--- src/rtl/bldc_commutator.sv ---
// BLDC six-step commutator.
// Hall inputs are registered once, decoded into a sector, and used to select
// one high-side leg and one low-side leg. A four-state FSM
// (OFF / DEADTIME / DRIVE / FAULT) guarantees every sector or direction change
// passes through a full dead-time window with all gates low. All six gate
// drives come straight from flops.

module bldc_commutator #(
  parameter int unsigned DEADTIME_CYCLES = 1024
) (
  input  logic       clk,
  input  logic       reset,
  input  logic       enable,
  input  logic       dir,
  input  logic [2:0] hall,
  input  logic       pwm_in,
  input  logic       fault_n,
  input  logic       clear_fault,
  output logic       inha,
  output logic       inla,
  output logic       inhb,
  output logic       inlb,
  output logic       inhc,
  output logic       inlc,
  output logic [2:0] comm_state,
  output logic       step,
  output logic       hall_error,
  output logic       fault_latched
);

  typedef enum logic [1:0] {
    ST_OFF      = 2'd0,
    ST_DEADTIME = 2'd1,
    ST_DRIVE    = 2'd2,
    ST_FAULT    = 2'd3
  } state_t;

  // Leg encoding; LEG_NONE selects nothing so an unknown sector drives no gate.
  localparam logic [1:0] LEG_A    = 2'd0;
  localparam logic [1:0] LEG_B    = 2'd1;
  localparam logic [1:0] LEG_C    = 2'd2;
  localparam logic [1:0] LEG_NONE = 2'd3;

  // The counter runs from DEADTIME_CYCLES-1 down to 0, giving exactly
  // DEADTIME_CYCLES cycles in DEADTIME before DRIVE is entered.
  localparam logic [15:0] DT_LOAD = 16'(DEADTIME_CYCLES - 1);

  // Hall code to {valid, sector}; 000 and 111 are invalid.
  function automatic logic [3:0] decode_hall(input logic [2:0] h);
    logic [3:0] r;
    case (h)
      3'b101:  r = {1'b1, 3'd0};
      3'b100:  r = {1'b1, 3'd1};
      3'b110:  r = {1'b1, 3'd2};
      3'b010:  r = {1'b1, 3'd3};
      3'b011:  r = {1'b1, 3'd4};
      3'b001:  r = {1'b1, 3'd5};
      default: r = {1'b0, 3'd0};
    endcase
    return r;
  endfunction

  // Sector and direction to {high leg, low leg}.
  function automatic logic [3:0] leg_select(input logic [2:0] sector, input logic fwd);
    logic [3:0] r;
    if (fwd) begin
      case (sector)
        3'd0:    r = {LEG_C, LEG_B};
        3'd1:    r = {LEG_A, LEG_B};
        3'd2:    r = {LEG_A, LEG_C};
        3'd3:    r = {LEG_B, LEG_C};
        3'd4:    r = {LEG_B, LEG_A};
        3'd5:    r = {LEG_C, LEG_A};
        default: r = {LEG_NONE, LEG_NONE};
      endcase
    end else begin
      case (sector)
        3'd0:    r = {LEG_B, LEG_C};
        3'd1:    r = {LEG_B, LEG_A};
        3'd2:    r = {LEG_C, LEG_A};
        3'd3:    r = {LEG_C, LEG_B};
        3'd4:    r = {LEG_A, LEG_B};
        3'd5:    r = {LEG_A, LEG_C};
        default: r = {LEG_NONE, LEG_NONE};
      endcase
    end
    return r;
  endfunction

  logic [2:0]  hall_q_r;
  logic        dir_q_r;
  logic [2:0]  comm_state_r;
  logic        step_r;
  logic        hall_error_r;
  logic        fault_latched_r;
  state_t      state_r;
  logic [15:0] cnt_r;
  logic [5:0]  gates_r;   // {inha, inla, inhb, inlb, inhc, inlc}

  logic [3:0]  dec_s;
  logic        hall_valid_s;
  logic [2:0]  hall_sector_s;
  logic        sector_change_s;
  logic        dir_change_s;
  logic        change_s;
  state_t      state_nx_s;
  logic [15:0] cnt_nx_s;
  logic        hall_err_set_s;
  logic [3:0]  legs_s;
  logic [1:0]  hi_leg_s;
  logic [1:0]  lo_leg_s;
  logic [5:0]  gates_nx_s;

  // Decode the registered hall code and flag sector or direction changes.
  always_comb begin
    dec_s           = decode_hall(hall_q_r);
    hall_valid_s    = dec_s[3];
    hall_sector_s   = dec_s[2:0];
    sector_change_s = hall_valid_s && (hall_sector_s != comm_state_r);
    dir_change_s    = (dir != dir_q_r);
    change_s        = sector_change_s || dir_change_s;
  end

  // Input capture, sector tracking, step pulse and sticky hall error.
  always_ff @(posedge clk) begin
    if (reset) begin
      hall_q_r     <= 3'b000;
      dir_q_r      <= 1'b0;
      comm_state_r <= 3'd0;
      step_r       <= 1'b0;
      hall_error_r <= 1'b0;
    end else begin
      hall_q_r <= hall;
      dir_q_r  <= dir;
      if (hall_valid_s) begin
        comm_state_r <= hall_sector_s;
        step_r       <= sector_change_s;
      end else begin
        step_r       <= 1'b0;
      end
      if (hall_err_set_s) begin
        hall_error_r <= 1'b1;
      end else begin
        hall_error_r <= hall_error_r;
      end
    end
  end

  // Next-state and dead-time counter; checks are ordered by priority.
  always_comb begin
    state_nx_s     = state_r;
    cnt_nx_s       = cnt_r;
    hall_err_set_s = 1'b0;
    case (state_r)
      ST_OFF: begin
        if (!fault_n) begin
          state_nx_s = ST_FAULT;
          cnt_nx_s   = 16'd0;
        end else if (enable && hall_valid_s) begin
          state_nx_s = ST_DEADTIME;
          cnt_nx_s   = DT_LOAD;
        end else begin
          state_nx_s = ST_OFF;
        end
      end
      ST_DEADTIME: begin
        if (!fault_n) begin
          state_nx_s = ST_FAULT;
          cnt_nx_s   = 16'd0;
        end else if (!enable) begin
          state_nx_s = ST_OFF;
          cnt_nx_s   = 16'd0;
        end else if (!hall_valid_s) begin
          state_nx_s     = ST_OFF;
          cnt_nx_s       = 16'd0;
          hall_err_set_s = 1'b1;
        end else if (change_s) begin
          cnt_nx_s = DT_LOAD;
        end else if (cnt_r == 16'd0) begin
          state_nx_s = ST_DRIVE;
        end else begin
          cnt_nx_s = cnt_r - 16'd1;
        end
      end
      ST_DRIVE: begin
        if (!fault_n) begin
          state_nx_s = ST_FAULT;
          cnt_nx_s   = 16'd0;
        end else if (!enable) begin
          state_nx_s = ST_OFF;
          cnt_nx_s   = 16'd0;
        end else if (!hall_valid_s) begin
          state_nx_s     = ST_OFF;
          cnt_nx_s       = 16'd0;
          hall_err_set_s = 1'b1;
        end else if (change_s) begin
          state_nx_s = ST_DEADTIME;
          cnt_nx_s   = DT_LOAD;
        end else begin
          state_nx_s = ST_DRIVE;
        end
      end
      ST_FAULT: begin
        if (clear_fault && fault_n) begin
          state_nx_s = ST_OFF;
        end else begin
          state_nx_s = ST_FAULT;
        end
        cnt_nx_s = 16'd0;
      end
      default: begin
        state_nx_s = ST_OFF;
        cnt_nx_s   = 16'd0;
      end
    endcase
  end

  // Next gate pattern: only in DRIVE, high sides gated by pwm_in, and a
  // per-leg interlock so high and low of one leg can never both be set.
  always_comb begin
    legs_s     = leg_select(comm_state_r, dir);
    hi_leg_s   = legs_s[3:2];
    lo_leg_s   = legs_s[1:0];
    gates_nx_s = 6'b000000;
    if (state_nx_s == ST_DRIVE) begin
      gates_nx_s[4] = (lo_leg_s == LEG_A);
      gates_nx_s[2] = (lo_leg_s == LEG_B);
      gates_nx_s[0] = (lo_leg_s == LEG_C);
      gates_nx_s[5] = (hi_leg_s == LEG_A) && pwm_in && !gates_nx_s[4];
      gates_nx_s[3] = (hi_leg_s == LEG_B) && pwm_in && !gates_nx_s[2];
      gates_nx_s[1] = (hi_leg_s == LEG_C) && pwm_in && !gates_nx_s[0];
    end else begin
      gates_nx_s = 6'b000000;
    end
  end

  // FSM state, counter, fault flag and gate drive registers.
  always_ff @(posedge clk) begin
    if (reset) begin
      state_r         <= ST_OFF;
      cnt_r           <= 16'd0;
      fault_latched_r <= 1'b0;
      gates_r         <= 6'b000000;
    end else begin
      state_r         <= state_nx_s;
      cnt_r           <= cnt_nx_s;
      fault_latched_r <= (state_nx_s == ST_FAULT);
      gates_r         <= gates_nx_s;
    end
  end

  assign inha          = gates_r[5];
  assign inla          = gates_r[4];
  assign inhb          = gates_r[3];
  assign inlb          = gates_r[2];
  assign inhc          = gates_r[1];
  assign inlc          = gates_r[0];
  assign comm_state    = comm_state_r;
  assign step          = step_r;
  assign hall_error    = hall_error_r;
  assign fault_latched = fault_latched_r;

endmodule

--- config.mk ---
export PLATFORM = asap7
export DESIGN_NAME = bldc_commutator
export DESIGN_NICKNAME = d
export VERILOG_FILES = /design/src/rtl/bldc_commutator.sv
export SDC_FILE = /design/constraint.sdc
export NUM_CORES = 1
export LEC_CHECK = 0
export BUFFER_PORTS_ARGS = -buffer_cell BUFx3_ASAP7_75t_R
export CORE_MARGIN = 1.5
export CORE_UTILIZATION = 55
export CORNER = TC
export DETAILED_ROUTE_END_ITERATION = 8
export GPL_TIMING_DRIVEN = 0
export PLACE_DENSITY = 0.78
export SYNTH_ARGS = -nofsm -noshare
export SYNTH_HDL_FRONTEND = slang
export SYNTH_SLANG_ARGS = --single-unit
--- constraint.sdc ---
# times in ps, capacitances in fF
create_clock -name clk -period 400 [get_ports clk]
set_input_delay 60 -clock clk [delete_from_list [all_inputs] [get_ports clk]]
set_output_delay 60 -clock clk [all_outputs]
set_load 0.5 [all_outputs]
=== Word level (Yosys, flattened, before mapping) ===
Index checks and enable logic that the tools add are counted.

* Register bits after elaboration: 34
* Word-level logic and storage cells: 92

* $add $sub $neg: 1
* Equal/unequal tests: 25
* Multiplexer cells: 33
* Bitwise logic cells: 2
* Reductions and logical operators: 22

{| class="wikitable"
|+ Operators with widths
! kind !! count
|-
| $mux 16 || 11
|-
| $pmux 4 s6 || 3
|-
| $pmux 16 s4 || 1
|-
| $mux 2 || 11
|-
| $logic_not 16->1 || 1
|-
| $sub 16x1->16 const B || 1
|-
| $eq 3x3->1 const B || 5
|-
| $eq 2x2->1 const B || 6
|-
| $eq 3x2->1 const B || 4
|-
| $logic_and 1x1->1 || 9
|-
| $pmux 2 s4 || 1
|-
| $eq 2x1->1 const B || 3
|-
| $eq 3x1->1 const B || 2
|-
| $logic_not 2->1 || 3
|-
| $ne 6x6->1 const B || 1
|-
| $reduce_or 2->1 || 3
|-
| $mux 1 || 5
|-
| $ne 5x5->1 const B || 1
|-
| $mux 4 || 1
|-
| $logic_not 1->1 || 3
|-
| $logic_not 3->1 || 1
|-
| $ne 3x3->1 || 1
|-
| $ne 3x3->1 const B || 1
|-
| $reduce_and 3->1 || 1
|-
| 3 further kinds || 4
|}

=== Longest topological paths before layout ===
Gate-level depths: netlist of run 1.

* Word-level depth: 13
* Depth in mapped cells: 11
* Mapped depth without buffers: 7

=== Worst setup path after synthesis of run 1 ===
No wires, ideal clock.

* Path type: register to register
* Start point: register comm_state_r[1], in the netlist comm_state[1]
* End point: register gates_r[3]
* Library setup time: 20.6 ps
* Arrival: 315.3 ps
* Slack: 64.1 ps
* Cell stages (with the launch flop): 9
* Path buffers: 3
* Path through: DFFHQNx1 -> BUFx4f -> OA211x2 -> OR4x1 -> AO21x1 -> BUFx6f -> OAI21x1 -> BUFx6f -> AND4x1

* Word-level cells in the longest chain between the ends: 11

{| class="wikitable"
|+ Ends and longest elaborated chain
! item !! line !! text
|-
| start: declaration || 92 || <nowiki>logic [2:0] comm_state_r;</nowiki>
|-
| start signal: assignment || 136 || <nowiki>comm_state_r <= hall_sector_s;</nowiki>
|-
| $ne 3x3->1 || 119 || <nowiki>sector_change_s = hall_valid_s && (hall_sector_s != comm_state_r);</nowiki>
|-
| $logic_and 1x1->1 || 119 ||
|-
| $logic_or 1x1->1 || 121 || <nowiki>change_s = sector_change_s || dir_change_s;</nowiki>
|-
| $mux 2 (on tied branches) || 196, 177 ||
|-
| $mux 2 (on tied branches) || 192, 173 ||
|-
| $mux 2 (on tied branches) || 189, 170 ||
|-
| $mux 2 (on tied branches) || 186, 167 ||
|-
| $pmux 2 s4 || 154 || <nowiki>case (state_r)</nowiki>
|-
| $eq 2x2->1 || 225 || <nowiki>if (state_nx_s == ST_DRIVE) begin</nowiki>
|-
| $not 1->1 (no source line) || -- ||
|-
| $reduce_or 2->1 (no source line) || -- ||
|-
| end signal: assignment || 248 || <nowiki>gates_r <= gates_nx_s;</nowiki>
|-
| end: declaration || 98 || <nowiki>logic [5:0] gates_r;</nowiki>
|}

Parallel ways exist; a longest one is shown, timed or not.
A chain may end at the register's enable or synchronous reset.

=== Worst setup path after layout of run 1 ===
* Start point: register cnt_r[0]
* End point: register cnt_r[5]

* Word-level cells in the longest chain between the ends: 7

{| class="wikitable"
|+ Ends and longest elaborated chain
! item !! line !! text
|-
| start: declaration || 97 || <nowiki>logic [15:0] cnt_r;</nowiki>
|-
| start signal: assignment || 246 || <nowiki>cnt_r <= cnt_nx_s;</nowiki>
|-
| $sub 16x1->16 || 182 || <nowiki>cnt_nx_s = cnt_r - 16'd1;</nowiki>
|-
| $mux 16 || 179 || <nowiki>end else if (cnt_r == 16'd0) begin</nowiki>
|-
| $mux 16 || 177 || <nowiki>end else if (change_s) begin</nowiki>
|-
| $mux 16 || 173 || <nowiki>end else if (!hall_valid_s) begin</nowiki>
|-
| $mux 16 || 170 || <nowiki>end else if (!enable) begin</nowiki>
|-
| $mux 16 || 167 || <nowiki>if (!fault_n) begin</nowiki>
|-
| $pmux 16 s4 || 154 ||
|}

Parallel ways exist; a longest one is shown, timed or not. The select of a mux whose other input is x is not followed.

==> run_results.csv, run 1 <==
group,metric,value,unit
critical_path,crit_family,"simple AND/OR/NAND/NOR gates",
detailed_routing,wl_m3,254,um
synth,syn_nets,251,
global_route,grt_util_all_layers,0.0583,
floorplanning,initial_core_util,0.563,
final_layout,n_antenna_cell,0,
detailed_routing,dr.max_layer_used,"M5",
synth,syn_inst,241,
synth,netlist_top_cells_count,"34 x DFFHQNx1, 21 x INVx1, 21 x OA21x2",
sta,maxSlewViolCount,0,
clock_tree,clock_path_buffers,2,
final_layout,fin_nets,278,
synth,yosys.area.top_type,"DFFHQNx1",
detailed_routing,drt-m2-wl,198,um
clock_tree,cts_resized,0,
detailed_routing,wl,517,um
synth,synth.yosys.seq_area_share,0.327,
sta,post-route-min-period,366,ps
clock_tree,numCtsBuffers,5,
synth,synthTopCellsByArea,"DFFHQNx1 33%, OA21x2 7.1%, OA211x2 6.5%",
critical_path,path_cells,"AND4x1, AND3x1, AO32x1, NAND2x1, OAI21x1, BUFx6f, NAND2x1, OA211x2",
floorplanning,die-area,109,um2
critical_path,cp_max_fo,10,
synth,syn_avg_cell_area,0.126,um2
clock_tree,cts_hold_buf,0,
place,port-buffer-count,20,
floorplanning,ios,22,
detailed_routing,drtPass1Iterations,4,
global_route,grt_overflow,0,
critical_path,worstSetupPathType,"flip-flop to flip-flop",
clock_tree,cts.sinks,34,
floorplanning,die_y,10.4,um
sta,slew_headroom,0.776,
place,place_area,33.7,um2
sta,fin_hold_ws,17.7,ps
clock_tree,cts_max_level,2,
critical_path,critPathCaptureType,"flip-flop",
critical_path,worst_path_largest_cell_delay,76,ps
critical_path,cp.buffers_inverters,1,
place,dp_hpwl,390,um
clock_tree,clk_latency,52,ps
critical_path,crit_arrival,414,ps
sta,finalHoldViolCount,0,
synth,synth_top_area_share,0.327,
detailed_routing,wl_m4,51,um
detailed_routing,vias,2210,
power_and_ir_drop,p_per_area,8890,nW/um2
clock_tree,tritoncts,"done",
sta,fin_crit_sh,0.914,
outcome,outcome,"finished clean",
global_route,grt_max_degree,11,
power_and_ir_drop,leakagePower,31.2,nW
power_and_ir_drop,p_total,0.000306,W
critical_path,slowest_stage,"DFFHQNx1",
final_layout,stdcell_area,34.5,um2
run,max-cap-violations,0,
synth,synthMostInstantiatedCell,"DFFHQNx1",
detailed_routing,wire_per_inst,1.61,um
sta,rsz0062_at_grt,"no",
worst_hold_path,hp-class,"input pin to flip-flop",
sta,clock.fmax,2740,MHz
global_route,grt_first_pass_wirelength,852,um
final_layout,fillers,305,
floorplanning,core_area,53.9,um2
global_route,first_global_vias,1977,
synth,ys_warn_count,1,
sta,finalSetupTns,0,ps
clock_tree,root_buffer,"BUFx2",
power_and_ir_drop,ir_drop,2.24,mV
critical_path,crit_path_start_kind,"flip-flop",
floorplanning,core.rowCount,27,
synth,ys_types,30,
final_layout,final_util,0.639,
clock_tree,clkTransAtPathRegs,30,ps
synth,synthesis.area,30.4,um2
clock_tree,post_cts.repair.setup_buffers,0,
final_layout,synthToLayoutAreaGrowth,13.5,%
detailed_routing,ant_nets,0,
synth,synth_ff_type,"DFFHQNx1",
place,gp_congestion,0.532,
critical_path,required,448,ps
sta,setup_viol,0,
sta,fin_skew,4.69,ps
sta,worst_pin_slew,71.6,ps
floorplanning,chipWidth,10.4,um
final_layout,drive_above_1_share,0.448,
detailed_routing,drcViolationCount,0,
synth,synthArstFlopShare,0,
synth,synth_seq_cells,34,
detailed_routing,routed_via_density,6.86,
detailed_routing,drt_iter0_drc,78,
critical_path,cp_common_cell,"NAND2x1",
## area by class of cell
class	instances	area, um2	share of cell area
well taps	54	1.57	0.0457
clock buffers	7	0.773	0.0224
plain buffers	15	1.52	0.0440
inverters	25	1.15	0.0334
repair buffers	20	1.75	0.0508
flip-flops and latches	34	9.91	0.288
multi-input cells	167	17.8	0.516
## worst paths after layout
| path | start | endpoint | slack (ps) | cells past startpoint |
|---|---|---|---|---|
| setup reg to reg | cnt_r[0] | cnt_r[5] | 34 | 8 |
| hold reg to reg | hall_error | hall_error | 68 | 2 |
| setup / recovery | cnt_r[0] | cnt_r[5] | 34 | 8 |
| hold / removal | reset | comm_state[0] | 18 | 2 |
## cells by family after synthesis
family                    Yosys count  synth area share
buffers and inverters              40            0.0879
AOI/OAI and AO/OA                  70             0.269
DFF                                34             0.327
and+or+nand+nor                    85             0.253
xor gates and xnor gates           12            0.0634
## layout by cell type (no fill, tap or decap), types with 5 or more instances in the layout
master     n
DFFHQNx1  34
INVx1     21
BUFx3     21
OA21x2    21
NAND2x1   18
OA211x2   17
AND3x1    17
AND2x2    16
BUFx2     13
XNOR2x2   11
AO21x1    10
AND4x1    10
OR3x1      9
NOR2x1     7
AOI21x1    6
BUFx6f     5
AO32x1     5
## worst reg2reg max path: stages (launching register included)
cell      delay, ps
DFFHQNx1         76
AND4x1           56
AND3x1           48
AO32x1           35
NAND2x1          23
OAI21x1          44
BUFx6f           35
NAND2x1          10
OA211x2          35
## power by group
group	internal (W)	switching (W)	leakage, nW
clock network	0.0000336	0.0000325	0.955
logic	0.0000650	0.0000519	22.6
registers	0.000113	0.0000101	7.59
## registers in the layout (all words and copies together) (netlist names)
register	count
step	1
state_r	2
comm_state	3
hall_q_r	3
fault_latched	1
gates_r	6
hall_error	1
cnt_r	16
dir_q_r	1
## per-layer routing
layer | global-route usage | up-vias
M7 | 0 | -
M6 | 0 | 0
M5 | 0.0152 | 0
M4 | 0.0220 | 18
M3 | 0.115 | 115
M2 | 0.130 | 1177
M1 | - | 900
## metrics by stage
step	instances	setup WS, ps
2_1_floorplan	241	64.1
3_3_place_gp	315	43.1
3_5_place_dp	315	40.3
4_1_cts	322	37.5
5_1_grt	322	23.6
6_report	322	34.4
No activity file was read; power rests on OpenSTA's default activity.
==> inputs of run 2 (changes only) <==
==> config.mk (replaced) <==
export PLATFORM = asap7
export DESIGN_NAME = bldc_commutator
export DESIGN_NICKNAME = d
export VERILOG_FILES = /design/src/rtl/bldc_commutator.sv
export SDC_FILE = /design/constraint.sdc
export NUM_CORES = 1
export LEC_CHECK = 0
export CORE_MARGIN = 1.5
export CORE_UTILIZATION = 46
export CORNER = TC
export DETAILED_ROUTE_END_ITERATION = 8
export DONT_BUFFER_PORTS = 1
export GPL_TIMING_DRIVEN = 0
export PLACE_DENSITY = 0.65
export SYNTH_ARGS = -nofsm -noshare
export SYNTH_HDL_FRONTEND = slang
export SYNTH_SLANG_ARGS = --single-unit
==> run_results.csv, run 2 (same netlist as run 1, synthesis figures left out) <==
group,metric,value,unit
outcome,outcome,"finished clean",
final_layout,final_common_cell,"DFFHQNx1",
critical_path,required,450,ps
clock_tree,cts.sinks,34,
run,max-cap-violations,0,
final_layout,n_antenna_cell,0,
final_layout,synthToLayoutAreaGrowth,9.56,%
detailed_routing,wire_per_inst,1.70,um
detailed_routing,routed_via_density,6.71,
final_layout,regArea,9.91,um2
global_route,first_global_vias,1809,
sta,finalSetupTns,0,ps
final_layout,largest_register_ffs,16,
detailed_routing,ant_nets,0,
final_layout,drive_above_1_share,0.417,
final_layout,fin_nets,263,
power_and_ir_drop,p_per_area,9190,nW/um2
detailed_routing,drt-m2-wl,237,um
floorplanning,initial_core_util,0.479,
detailed_routing,drcViolationCount,0,
sta,fin_crit_sh,0.907,
sta,finalHoldViolCount,0,
sta,worst_pin_slew,73.6,ps
clock_tree,clk_latency,52,ps
final_layout,fillers,331,
power_and_ir_drop,p_switching,0.0000962,W
clock_tree,cts_max_level,2,
detailed_routing,drtPass1Iterations,2,
clock_tree,root_buffer,"BUFx2",
place,gp_congestion,0.517,
clock_tree,cts_resized,0,
final_layout,largest_register,"cnt_r",
critical_path,critPathCaptureType,"flip-flop",
sta,fin_skew,4.33,ps
critical_path,path_cells,"BUFx3, OA211x2, OR4x1, AO21x1, BUFx6f, OAI21x1, BUFx6f, NAND2x1, OA211x2",
place,dp_hpwl,386,um
critical_path,crit_path_start_kind,"flip-flop",
detailed_routing,wl_m3,233,um
global_route,grt_overflow,0,
power_and_ir_drop,p_int,0.000209,W
global_route,grt_max_degree,12,
global_route,grt_util_all_layers,0.0522,
clock_tree,tritoncts,"done",
floorplanning,chipWidth,11.1,um
clock_tree,clkTransAtPathRegs,34,ps
sta,rsz0062_at_grt,"no",
sta,setup_viol,0,
power_and_ir_drop,leakagePower,28.7,nW
floorplanning,die-area,124,um2
final_layout,instances_no_fill,312,
sta,post-route-min-period,363,ps
critical_path,cp_max_fo,10,
final_layout,multi_input_area,17.8,um2
floorplanning,die_y,11.1,um
power_and_ir_drop,comb_power_share,0.368,
place,port-buffer-count,0,
critical_path,crit_arrival,413,ps
power_and_ir_drop,p_clk_frac,0.229,
place,placed_cells,299,
critical_path,slowest_stage,"DFFHQNx1",
worst_hold_path,hp-class,"input pin to flip-flop",
global_route,grt_first_pass_wirelength,847,um
sta,slew_headroom,0.770,
detailed_routing,vias,2094,
sta,clock.fmax,2760,MHz
detailed_routing,wl,529,um
detailed_routing,drt_iter0_drc,56,
sta,maxSlewViolCount,0,
floorplanning,core_area,63.4,um2
critical_path,worst_path_largest_cell_delay,69,ps
detailed_routing,wl_m4,47,um
power_and_ir_drop,p_sw_frac,0.315,
floorplanning,core.rowCount,29,
power_and_ir_drop,ir_drop,1.90,mV
floorplanning,ios,22,
critical_path,worstSetupPathType,"flip-flop to flip-flop",
final_layout,final_cell_mix,"34 x DFFHQNx1, 21 x INVx1, 21 x OA21x2",
final_layout,reg_top3,"cnt_r (16), gates_r (6)",
clock_tree,numCtsBuffers,5,
power_and_ir_drop,p_seq_frac,0.403,
clock_tree,clock_path_buffers,2,
==> run 2: changes by cell type in the layout (fill, tap and decap cells not counted), sizes merged <==
cell and delta:
BUF -15, INV +1
==> run 2: timing repair <==
| action | in CTS | in global routing |
|---|---|---|
| endpoints found under the hold margin | 4 | 3 |
| hold buffers | 2 | 3 |
| setup buffers | 0 | 0 |
==> run 2: area by class of cell <==
class / instances / share of cell area
clock buffer: 7 / 0.0232
inverter: 25 / 0.0346
timing repair buffer: 5 / 0.0110
tap: 58 / 0.0509
clock inverter: 1 / 0.00219
buffer: 15 / 0.0456
sequential: 34 / 0.298
multi-input combinational: 167 / 0.534
==> run 2: power by group through the flow <==
stage | registers [W] | logic [W] | clock network (W)
after floorplan | 0.000126 | 0.000103 | 0
after global placement | 0.000128 | 0.000111 | 0
after detailed placement | 0.000128 | 0.000111 | 0
after CTS | 0.000123 | 0.000112 | 0.0000720
after global routing | 0.000124 | 0.000117 | 0.0000741
final | 0.000123 | 0.000112 | 0.0000701
==> run 2: final timing paths <==
kind                                    start       endpoint  slack [ps]  cells after the start
worst max-delay path            comm_state[0]       cnt_r[5]          37                      9
worst min-delay path                    reset  comm_state[0]          12                      2
worst max register to register  comm_state[0]       cnt_r[5]          37                      9
worst min register to register     hall_error     hall_error          68                      2
==> run 2: worst max-delay path, delay by kind of cell (launching register included) <==
kind / cells / cell delay [ps]
AO/OA/AOI/OAI: 4 / 139
buffers and inverters: 3 / 94
flip-flops: 1 / 69
AND/OR/NAND/NOR: 2 / 55
==> run 2: per-stage QoR <==
| stage | utilization | area [um2] | total power (W) | worst slack, ps | hold WS, ps |
|---|---|---|---|---|---|
| 2_1_floorplan | - | 30.4 | 0.000229 | 64.1 | 54.7 |
| 3_5_place_dp | 0.505 | 32.0 | 0.000239 | 39.1 | 55.8 |
| 5_1_grt | 0.524 | 33.3 | 0.000315 | 27.2 | 10.0 |
| 4_1_cts | 0.521 | 33.0 | 0.000307 | 37.1 | 2.24 |
| 3_3_place_gp | 0.505 | 32.0 | 0.000239 | 41.5 | 55.8 |
| 6_report | 0.524 | 33.3 | 0.000306 | 37.3 | 12.1 |
==> run 2: routing by layer <==
metal  GRT usage  part of all wire  vias up
M2         0.129              0.45     1110
M6             0                 0        0
M7             0                 0        -
M3        0.0939              0.44      100
M5        0.0104             0.021        0
M4        0.0208             0.089       13
M1             -                 -      871
